## src/rtl/serial_chunk_adder_if.sv

```systemverilog
// Operand/result bundle for serial_chunk_adder; master drives the request, slave returns the result.
// The overflow signal exists only when SERIAL_CHUNK_ADDER_OVF_EN is defined.
interface serial_chunk_adder_if #(
   parameter int WIDTH = 8
);
   logic             start;
   logic             sub;
   logic [WIDTH-1:0] a;
   logic [WIDTH-1:0] b;
   logic             cin;
   logic             busy;
   logic             done;
   logic [WIDTH-1:0] sum;
   logic             carry_out;
`ifdef SERIAL_CHUNK_ADDER_OVF_EN
   logic             overflow;

   modport master (output start, sub, a, b, cin,
                   input  busy, done, sum, carry_out, overflow);
   modport slave  (input  start, sub, a, b, cin,
                   output busy, done, sum, carry_out, overflow);
`else
   modport master (output start, sub, a, b, cin,
                   input  busy, done, sum, carry_out);
   modport slave  (input  start, sub, a, b, cin,
                   output busy, done, sum, carry_out);
`endif
endinterface

```

## src/rtl/serial_chunk_adder.sv

```systemverilog
// Multi-cycle adder/subtractor: CHUNK-bit ripple slice per clock with a registered carry.
// Optional signed-overflow output enabled by defining SERIAL_CHUNK_ADDER_OVF_EN.
//
// state | meaning
// IDLE  | waiting for start; sum/carry_out hold the last result
// RUN   | one chunk added per clock, N = WIDTH/CHUNK clocks
// DONE  | one-cycle done pulse; start ignored
module serial_chunk_adder #(
   parameter int WIDTH = 8,
   parameter int CHUNK = 1
) (
   input logic                clk,
   input logic                rst,
   serial_chunk_adder_if.slave bus
);
   localparam int N     = WIDTH / CHUNK;
   localparam int CNT_W = (N > 1) ? $clog2(N) : 1;

   generate
      if (WIDTH < 1 || CHUNK < 1 || CHUNK > WIDTH || (WIDTH % CHUNK) != 0) begin : g_param_check
         $error("serial_chunk_adder: illegal WIDTH/CHUNK combination");
      end
   endgenerate

   typedef enum logic [1:0] {IDLE, RUN, DONE} state_t;

   state_t state, state_nxt;

   logic [WIDTH-1:0] a_sh, b_sh, r_sh, r_nxt, s_ext;
   logic [CHUNK:0]   slice;
   logic             carry;
   logic [CNT_W-1:0] cnt;
   logic             last;
   logic [WIDTH-1:0] sum_q;
   logic             cout_q;

   always_ff @(posedge clk) begin
      if (rst) state <= IDLE;
      else     state <= state_nxt;
   end

   always_comb begin
      state_nxt = state;
      bus.busy  = 1'b0;
      bus.done  = 1'b0;
      case (state)
         IDLE: if (bus.start) state_nxt = RUN;
         RUN: begin
            bus.busy = 1'b1;
            if (last) state_nxt = DONE;
         end
         DONE: begin
            bus.done  = 1'b1;
            state_nxt = IDLE;
         end
         default: state_nxt = IDLE;
      endcase
   end

   always_comb begin
      slice = {1'b0, a_sh[CHUNK-1:0]} + {1'b0, b_sh[CHUNK-1:0]} + (CHUNK+1)'(carry);
      s_ext = WIDTH'(slice[CHUNK-1:0]);
      // new chunk enters at the MSB end so the result is aligned after N shifts
      r_nxt = (r_sh >> CHUNK) | (s_ext << (WIDTH - CHUNK));
      last  = (cnt == CNT_W'(N - 1));
   end

`ifdef SERIAL_CHUNK_ADDER_OVF_EN
   logic c_msb_in;
   logic ovf_q;

   // carry into the top bit of the slice, recovered from its sum and operand bits
   assign c_msb_in     = slice[CHUNK-1] ^ a_sh[CHUNK-1] ^ b_sh[CHUNK-1];
   assign bus.overflow = ovf_q;

   always_ff @(posedge clk) begin
      if (rst)                        ovf_q <= 1'b0;
      else if (state == RUN && last)  ovf_q <= c_msb_in ^ slice[CHUNK];
   end
`endif

   always_ff @(posedge clk) begin
      if (rst) begin
         a_sh   <= '0;
         b_sh   <= '0;
         r_sh   <= '0;
         carry  <= 1'b0;
         cnt    <= '0;
         sum_q  <= '0;
         cout_q <= 1'b0;
      end else begin
         case (state)
            IDLE: begin
               if (bus.start) begin
                  a_sh  <= bus.a;
                  b_sh  <= bus.sub ? ~bus.b : bus.b;
                  carry <= bus.sub ? 1'b1 : bus.cin;
                  r_sh  <= '0;
                  cnt   <= '0;
               end
            end
            RUN: begin
               a_sh  <= a_sh >> CHUNK;
               b_sh  <= b_sh >> CHUNK;
               r_sh  <= r_nxt;
               carry <= slice[CHUNK];
               cnt   <= cnt + CNT_W'(1);
               if (last) begin
                  sum_q  <= r_nxt;
                  cout_q <= slice[CHUNK];
               end
            end
            default: ;
         endcase
      end
   end

   assign bus.sum       = sum_q;
   assign bus.carry_out = cout_q;
endmodule

```

## src/flat_wrapper.sv

```systemverilog
// flat-port wrapper written by rule: the top's interface ports become plain ports
module serial_chunk_adder_flat 
#(
   parameter int WIDTH = 8,
   parameter int CHUNK = 1
)
  (clk, rst, bus_start, bus_sub, bus_a, bus_b, bus_cin, bus_busy, bus_done, bus_sum, bus_carry_out);
  serial_chunk_adder_if #(.WIDTH(WIDTH)) bus_i ();
  input logic clk;
  input logic rst;
  input wire logic [$bits(bus_i.start)-1:0] bus_start;
  input wire logic [$bits(bus_i.sub)-1:0] bus_sub;
  input wire logic [$bits(bus_i.a)-1:0] bus_a;
  input wire logic [$bits(bus_i.b)-1:0] bus_b;
  input wire logic [$bits(bus_i.cin)-1:0] bus_cin;
  output wire logic [$bits(bus_i.busy)-1:0] bus_busy;
  output wire logic [$bits(bus_i.done)-1:0] bus_done;
  output wire logic [$bits(bus_i.sum)-1:0] bus_sum;
  output wire logic [$bits(bus_i.carry_out)-1:0] bus_carry_out;
  assign bus_i.start = bus_start;
  assign bus_i.sub = bus_sub;
  assign bus_i.a = bus_a;
  assign bus_i.b = bus_b;
  assign bus_i.cin = bus_cin;
  assign bus_busy = bus_i.busy;
  assign bus_done = bus_i.done;
  assign bus_sum = bus_i.sum;
  assign bus_carry_out = bus_i.carry_out;
  serial_chunk_adder #(.WIDTH(WIDTH), .CHUNK(CHUNK)) u_core (.clk(clk), .rst(rst), .bus(bus_i));
endmodule
```

## config.mk

```make
export PLATFORM = asap7
export DESIGN_NAME = serial_chunk_adder_flat
export DESIGN_NICKNAME = d
export VERILOG_FILES = /design/src/rtl/serial_chunk_adder_if.sv /design/src/rtl/serial_chunk_adder.sv /design/src/flat_wrapper.sv
export SDC_FILE = /design/constraint.sdc
export NUM_CORES = 1
export LEC_CHECK = 0
export BUFFER_PORTS_ARGS = -buffer_cell BUFx2_ASAP7_75t_R
export CAP_MARGIN = 20
export CORE_MARGIN = 1
export CORE_UTILIZATION = 50
export CORNER = TC
export DETAILED_ROUTE_END_ITERATION = 8
export PLACE_DENSITY = 0.84
export SLEW_MARGIN = 25
export SYNTH_ARGS = -nofsm -noshare
export SYNTH_HDL_FRONTEND = slang
export SYNTH_SLANG_ARGS = --single-unit
```

## constraint.sdc

```tcl
# times in ps, capacitances in fF
create_clock -name clk -period 240 [get_ports clk]
set_clock_uncertainty 20 [all_clocks]
set_input_delay 48 -clock clk [delete_from_list [all_inputs] [get_ports clk]]
set_output_delay 48 -clock clk [all_outputs]
set_load 1 [all_outputs]
```

==> out/qor.yml, run 1 <==
drive_above_1_share_pct: 49.3
avgSynthCellArea_um2: 0.148
drcViolationCount: 0
worstRegToRegCells: 7
synth_top_area_share_pct: 43.3
postRouteAntennaNets: 0
die_y_um: 9.15
ys_warn_count: 1
multi_input_area_um2: 12.7
whs_path_depth: 3
stdcell_count: 281
io_pins: 32
slew_violations: 0
initial_utilization_pct: 51.5
finalHoldViolations: 0
setup_viol: 35
cts_tree: "done"
n_antenna_cell: 0
synth.area.top_cells: "DFFHQNx1, NAND2x1, AOI221x1"
path_depth: 5
ir_worst_vdd_mv: 3.12
slew_headroom_pct: 79.1
failed_checks: "setup timing"
netlist_instances: 173
clkSinkCount: 38
place_inst: 258
setup.worst_path.class: "register to output port"
outcome: "finished with violations"
avgRoutedWirePerCell_um: 1.52
place_ws_ps: 4.35
row_count: 26
die_area_um2: 83.8
yosysTopAreaCell: "DFFHQNx1"
cpPeakStageDelay_ps: 72
finalSetupTns_ps: -254
path_buf_inv: 4
timing.final.crit_period_ps: 260
grt_pass1_wl_um: 709
place_hpwl_um: 295
io_buffers: 31
p_leak_nw: 28.3
syn_nets: 195
fin_crit_sh_pct: 108
timing.critical_path.mode_cell: "BUFx6f"
synthFlopType: "DFFHQNx1"
critPathTopFamily: "flip-flops"
clk_path_buf_depth: 2
holdWs_ps: 3.92
drt-initial-drc-count: 27
worstPathRequired_ps: 172
crit_slowest_cell: "DFFHQNx1"
cts_buffers: 5
power_density_nw_per_um2: 11900
worst_pin_slew_ps: 66.9
max_cap_viol_count: 0
first_pass_iters: 3
ys_types: 33
synth_area_um2: 25.6
num_vias: 1740
grt_max_degree: 16
post-route-util_pct: 64.7
gp_congestion: 0.511
endpoint_kind: "output port"
hold_path.class: "input pin to register"
grt_pass1_vias: 1647
placed_area_um2: 29.6
area_growth_pct: 25.5
start_kind: "register"
vias_per_cell: 6.19
die_x_um: 9.15
insertion_delay_ps: 52
clkTransAtPathRegs_ps: 32
setup_ws_ps: -19.7
final.fill_count: 229
cp_max_fo: 2
drt-total-wl_um: 428
core_um2: 49.7
nets: 251
ys_seq_area_share_pct: 43.3
max_freq_mhz: 3850
power_uw: 383
async_flop_share_pct: 0
htree_levels: 2
worstPathCellList: "INVx5, BUFx6f, NAND2x2, INVx3, BUFx6f"
regArea_um2: 11.1
rsz0062_at_grt: "true"
cp.arrival_ps: 192
ys_ff_latch: 38
grt_overflow: 0
grt_usage_pct: 6.51
final_area_um2: 32.1
root_buffer: "BUFx2"
-- final timing paths --
kind                   start             end  slack (ps)
max reg2reg  u_core.state[0]  u_core.r_sh[3]         -14
max          u_core.state[0]        bus_busy         -20
min                 bus_a[6]  u_core.a_sh[6]           4
min reg2reg   u_core.b_sh[1]  u_core.b_sh[1]          31
-- worst min-delay path: cells and delay by family --
family | cells | cell delay [ps]
AND/OR/NAND/NOR | 1 | 12
AO/OA/AOI/OAI | 1 | 16
buffers and inverters | 1 | 15
-- sequential cells by signal, summed over array words and instances, names as in the netlist --
signal and flops:
u_core.r_sh 7, u_core.bus.carry_out 1, u_core.carry 1, u_core.b_sh 8, u_core.state 2, u_core.bus.sum 8
u_core.a_sh 8, u_core.cnt 3
-- cell usage in the layout, fill, tap and decap left out, drive strengths merged, types with 7 or more instances in the layout --
master,Yosys,routed
DFFHQN,38,38
OA21,9,9
AOI21,9,9
XNOR2,7,7
INV,22,22
AO221,7,7
NAND2,19,19
BUF,12,68
OA211,10,10
AOI221,7,7
OAI22,7,7
-- power breakdown --
part | switching [mW] | internal [mW]
Combinational | 0.0406 | 0.0461
Clock | 0.0569 | 0.0295
Sequential | 0.00874 | 0.202
Total | 0.106 | 0.277
-- metal layers --
metal,part of all wire [%],GRT usage [%],up-vias,wire length [um]
M1,-,-,707,-
M2,39,14.1,923,169
M3,46,11.6,84,197
M4,7.9,2.68,26,34
M5,6.1,3.65,0,26
M6,0,0,0,0
M7,0,0,-,0
-- layout make-up --
class / count / area share (%)
inverter: 22 / 3.36
sequential: 38 / 34.5
tap: 52 / 4.72
timing repair buffer: 61 / 16.3
multi-input combinational: 101 / 39.5
clock buffer: 7 / 1.59
-- cell usage after synthesis (2+ instances only) --
master    count
AND2x2        4
AND3x1        2
AO21x1        4
AO221x1       7
AO22x1        2
AOI21x1       9
AOI221x1      7
BUFx2         7
BUFx3         2
DFFHQNx1     38
INVx1        20
NAND2x1      18
OA211x2      10
OA21x2        9
OAI22x1       7
OR3x1         4
XNOR2x2       7
-- cell families after synthesis --
family,Yosys count,synth area share (%)
AOI/OAI and AO/OA,57,29.2
DFF,38,43.3
and+or+nand+nor,35,12.9
buffers and inverters,34,8.77
xor gates and xnor gates,8,5.01
adders and majority gates,1,0.798
-- timing repair --
| item | 4_1_cts | 5_1_grt |
|---|---|---|
| endpoints found under the hold margin | 4 | 1 |
| pin swaps | 2 | 7 |
| resized for setup | 12 | 7 |
| hold buffers | 4 | 1 |
| gates cloned | 0 | 1 |
| setup endpoints to repair | 2 | 28 |
| setup buffers | 8 | 4 |
No activity file was read; power rests on OpenSTA's default activity.
==> inputs of run 2 (changes only) <==
- CORE_UTILIZATION: 50 -> 35
- MAX_ROUTING_LAYER: default -> M5
- PLACE_DENSITY: 0.84 -> 0.65
==> out/qor.yml, run 2 (synthesis gave the netlist of run 1 again) <==
outcome: "finished with violations"
failed_checks: "setup timing"
vias_per_cell: 5.75  # -7.2%
worstPathRequired_ps: 172  # about the same
timing.final.crit_period_ps: 255  # -4.84 ps
die_x_um: 10.6  # +15%
p_leak_nw: 28.2  # -0.41%
rsz0062_at_grt: "true"
slew_violations: 0  # unchanged
initial_utilization_pct: 36.1  # -15 points
post-route-util_pct: 45.7  # -19 points
cp.arrival_ps: 187  # -5 ps
ir_worst_vdd_mv: 3.84  # +23%
row_count: 31  # +19%
reg2reg_slack_ps: 0.3  # +14 ps
drcViolationCount: 0  # unchanged
fin_crit_sh_pct: 106  # -2.0 points
cts_buffers: 5  # unchanged
setup.worst_path.class: "register to output port"
io_buffers: 31  # unchanged
area_growth_pct: 26.7
endpoint_kind: "output port"
grt_pass1_vias: 1709  # +3.8%
hold_path.class: "input pin to register"
gp_congestion: 0.539  # +5.5%
worst_pin_slew_ps: 65.2  # -1.63 ps
io_pins: 32  # unchanged
multi_input_area_um2: 12.4  # -2.2%
drt-initial-drc-count: 63  # +130%
avgRoutedWirePerCell_um: 1.45  # -5.1%
start_kind: "register"
slew_headroom_pct: 79.6  # +0.51 points
clk_path_buf_depth: 2  # unchanged
place_inst: 268  # +3.9%
mostFrequentLayoutCells: "BUFx2, DFFHQNx1, INVx1, NAND2x1, BUFx3"
setup_ws_ps: -14.8  # +4.84 ps
layout_commonest_cell: "BUFx2"
max_freq_mhz: 3920  # +1.9%
clkSinkCount: 38  # unchanged
n_antenna_cell: 0  # unchanged
clkTransAtPathRegs_ps: 35  # +3 ps
regArea_um2: 11.1  # unchanged
stdcell_count: 292  # +3.9%
grt_pass1_wl_um: 699  # -1.4%
first_pass_iters: 2  # -1
postRouteAntennaNets: 0  # unchanged
drive_above_1_share_pct: 48.3  # -1.1 points
grt_usage_pct: 6.25  # -0.26 points
final.fill_count: 363  # +59%
root_buffer: "BUFx2"
core_um2: 71.0  # +43%
drt-total-wl_um: 422  # -1.4%
cts_tree: "done"
grt_max_degree: 13  # -3
worstPathCellList: "BUFx3, AND2x4, BUFx6f"
nets: 251  # unchanged
num_vias: 1678  # -3.6%
finalHoldViolations: 0  # unchanged
die_area_um2: 111  # +33%
cpPeakStageDelay_ps: 71  # about the same
htree_levels: 2  # unchanged
max_cap_viol_count: 0  # unchanged
setup_viol: 2  # -94%
grt_overflow: 0  # unchanged
cp_max_fo: 2  # unchanged
place_hpwl_um: 306  # +3.6%
power_density_nw_per_um2: 12800  # +7.4%
die_y_um: 10.6  # +15%
crit_slowest_cell: "DFFHQNx1"
insertion_delay_ps: 54  # about the same
## run 2: changes by cell type in the layout (fill, tap and decap cells not counted)
cell | previous run | this run
NAND2x1 | 14 | 17
NAND2x2 | 5 | 2
BUFx10 | 0 | 2
BUFx3 | 19 | 17
AND3x2 | 0 | 1
AND3x4 | 1 | 0
INVx2 | 0 | 1
## run 2: report_power, final
group | internal [mW] | total (mW) | switching (mW)
Clock | 0.0578 | 0.121 | 0.0629
Combinational | 0.0452 | 0.0850 | 0.0398
Sequential | 0.201 | 0.210 | 0.00862
## run 2: area by class of cell
cell class              instances  share of cell area, %
inverters                      22                   3.28
repair buffers                 61                   16.1
multi-input cells             101                   38.3
clock inverters                 1                  0.225
flip-flops and latches         38                   34.2
well taps                      62                   5.58
clock buffers                   7                   2.38
## run 2: through the flow
step / worst slack, ps / setup TNS, ps / hold WS, ps / total power, mW / area, um2
2_1_floorplan: 0.000985 / 0 / 30.7 / 0.274 / 25.6
3_3_place_gp: 7.84 / 0 / 31.9 / 0.292 / 29.7
3_5_place_dp: 6.78 / 0 / 32.7 / 0.292 / 29.7
4_1_cts: -17.0 / -33.3 / 5.55 / 0.415 / 32.0
5_1_grt: -22.6 / -76.1 / 4.62 / 0.429 / 32.4
6_report: -14.8 / -24.1 / 7.13 / 0.416 / 32.4
## run 2: timing repair
item | 4_1_cts | 5_1_grt
setup endpoints to repair | 2 | 20
resized for setup | 13 | 5
setup buffers | 5 | 2
pin swaps | 2 | 2
gates cloned | 0 | 1
hold buffers | 8 | 0
hold endpoints to repair | 8 | 0
## run 2: critical path: cells and delay by family, from the launching register on
kind,cells,cell delay [ps]
simple gates,1,19
buf+inv,2,45
flops,1,71
## run 2: path summary, 6_finish.rpt
kind                    from           endpoint  cells after the start
max          u_core.state[0]           bus_done                      3
max reg2reg  u_core.state[0]  u_core.bus.sum[5]                      6
min                 bus_a[7]     u_core.a_sh[7]                      3
min reg2reg   u_core.b_sh[2]     u_core.b_sh[2]                      1
## run 2: layer usage
metal / global-route usage [%] / wire length [um] / up-vias
M1: - / - / 708
M2: 10.8 / 189 / 895
M3: 9.06 / 190 / 53
M4: 1.35 / 16 / 22
M5: 2.32 / 25 / 0
M6: - / 0 / 0
M7: - / 0 / -
==> inputs of run 3 (changes only) <==
- CORE_MARGIN: 1 -> 0.75
- CORE_UTILIZATION: 35 -> 50
- PLACE_DENSITY: 0.65 -> 0.84
==> out/qor.yml, run 3 (synthesis gave the netlist of run 1 again) <==
outcome: "finished with violations"
failed_checks: "setup timing"
area_growth_pct: 25.6
vias_per_cell: 6.11  # +6.3%
routed-wl-m3_um: 203  # +6.8%
row_count: 26  # -16%
power_density_nw_per_um2: 13700  # +7.0%
cts_tree: "done"
slew_violations: 0  # unchanged
gp_congestion: 0.509  # -5.7%
r2r_start: "u_core.state[1]"
num_vias: 1711  # +2.0%
max_cap_viol_count: 0  # unchanged
finalHoldViolations: 0  # unchanged
grt_overflow: 0  # unchanged
root_buffer: "BUFx2"
fin_crit_sh_pct: 109  # +2.6 points
grt_pass1_wl_um: 682  # -2.4%
htree_levels: 2  # unchanged
drt-initial-drc-count: 43  # -32%
cpPeakStageDelay_ps: 72  # about the same
die_area_um2: 74.9  # -33%
rsz0062_at_grt: "true"
timing.final.crit_period_ps: 261  # +6.36 ps
worst_pin_slew_ps: 73.5  # +8.24 ps
reg2reg_slack_ps: -10  # -10 ps
initial_utilization_pct: 51.1  # +15 points
io_buffers: 31  # unchanged
whs_path_depth: 3  # unchanged
grt_pass1_vias: 1608  # -5.9%
final.fill_count: 236  # -35%
wl_m4_um: 26  # +63%
setup.worst_path.start: "u_core.state[0]"
io_pins: 32  # unchanged
drcViolationCount: 0  # unchanged
layout_commonest_cell: "BUFx2"
drive_above_1_share_pct: 48.2  # about the same
n_antenna_cell: 0  # unchanged
multi_input_area_um2: 12.5  # +0.82%
p_leak_nw: 28.2  # +0.12%
worstRegToRegCells: 6  # unchanged
setup.worst_path.class: "register to output port"
endpoint_kind: "output port"
postRouteAntennaNets: 0  # unchanged
power_uw: 441  # +6.1%
worstPathRequired_ps: 172  # about the same
max_freq_mhz: 3830  # -2.4%
drt-total-wl_um: 406  # -3.8%
setup_viol: 15  # +13
post-route-util_pct: 64.2  # +19 points
path_buf_inv: 2  # unchanged
cp.arrival_ps: 193  # +6 ps
mostFrequentLayoutCells: "BUFx2, DFFHQNx1, INVx1, NAND2x1, BUFx3"
final_area_um2: 32.1  # -0.85%
grt_max_degree: 13  # unchanged
finalSetupTns_ps: -87.3  # -63.2 ps
critPathTopFamily: "flip-flops"
slew_headroom_pct: 77.0  # -2.6 points
r2r-end: "u_core.bus.sum[4]"
path_depth: 3  # unchanged
die_x_um: 8.65  # -18%
avgRoutedWirePerCell_um: 1.45  # +0.33%
core_um2: 50.0  # -29%
crit_slowest_cell: "DFFHQNx1"
clk_path_buf_depth: 2  # unchanged
start_kind: "register"
ir_worst_vdd_mv: 3.37  # -12%
hold_path.class: "input pin to register"
placed_area_um2: 29.3  # -1.4%
place_hpwl_um: 287  # -6.0%
nets: 249  # -0.80%
m2_length_um: 164  # -13%
cp_max_fo: 5  # +3
die_y_um: 8.65  # -18%
insertion_delay_ps: 53  # about the same
clkTransAtPathRegs_ps: 37  # +2 ps
critical_path.endpoint: "bus_done"
first_pass_iters: 4  # +2
grt_usage_pct: 8.97  # +2.7 points
cts_buffers: 5  # unchanged
worstPathCellList: "BUFx3, AND2x4, BUFx6f"
setup_ws_ps: -21.2  # -6.36 ps
regArea_um2: 11.1  # +0.13%
clkSinkCount: 38  # unchanged
## run 3: cell type report
class                           instances  area share [%]
Timing Repair Buffer                   58            15.0
Inverter                               22            3.31
Sequential cell                        38            34.5
Tap cell                               52            4.72
Clock buffer                            8            3.49
Multi-Input combinational cell        102            38.9
## run 3: per-stage QoR
stage	instances	setup slack [ps]	hold slack (ps)
2_1_floorplan	173	0.000985	30.7
3_3_place_gp	256	0.913	32.5
3_5_place_dp	256	1.93	32.7
4_1_cts	276	-22.8	2.99
5_1_grt	280	-29.5	11.2
6_report	280	-21.2	12.4
## run 3: metal layers
| layer | vias to the layer above | global-route usage [%] | share of wire (%) |
|---|---|---|---|
| M7 | - | - | 0 |
| M1 | 706 | - | - |
| M3 | 74 | 13.8 | 50 |
| M6 | 0 | - | 0 |
| M4 | 22 | 2.56 | 6.4 |
| M2 | 909 | 14.8 | 40 |
| M5 | 0 | 2.41 | 3.0 |
## run 3: power by group
part	leakage [nW]	total [mW]	switching, mW	internal (mW)
registers	8.52	0.210	0.00870	0.201
clock network	1.50	0.150	0.0625	0.0874
logic	18.2	0.0811	0.0392	0.0418
## run 3: how the worst min path moves through the flow
stage,endpoint,from,slack [ps]
after floorplan,u_core.b_sh[1],u_core.b_sh[1],31
after global placement,u_core.b_sh[1],u_core.b_sh[1],33
after detailed placement,u_core.b_sh[1],u_core.b_sh[1],33
after CTS,u_core.a_sh[7],bus_a[7],3
after global routing,u_core.a_sh[3],bus_a[3],11
final,u_core.b_sh[0],rst,12
## run 3: tightest hold or removal path: stages
cell	delay (ps)
BUFx2	24
AO221x1	24
AOI21x1	8
## run 3: repair_timing
item | 4_1_cts | 5_1_grt
cloned | 0 | 2
gates resized for setup | 11 | 2
endpoints found under the setup margin | 15 | 36
hold buffers | 7 | 1
setup buffers | 5 | 2
pin swaps | 1 | 1
hold endpoints to repair | 7 | 1
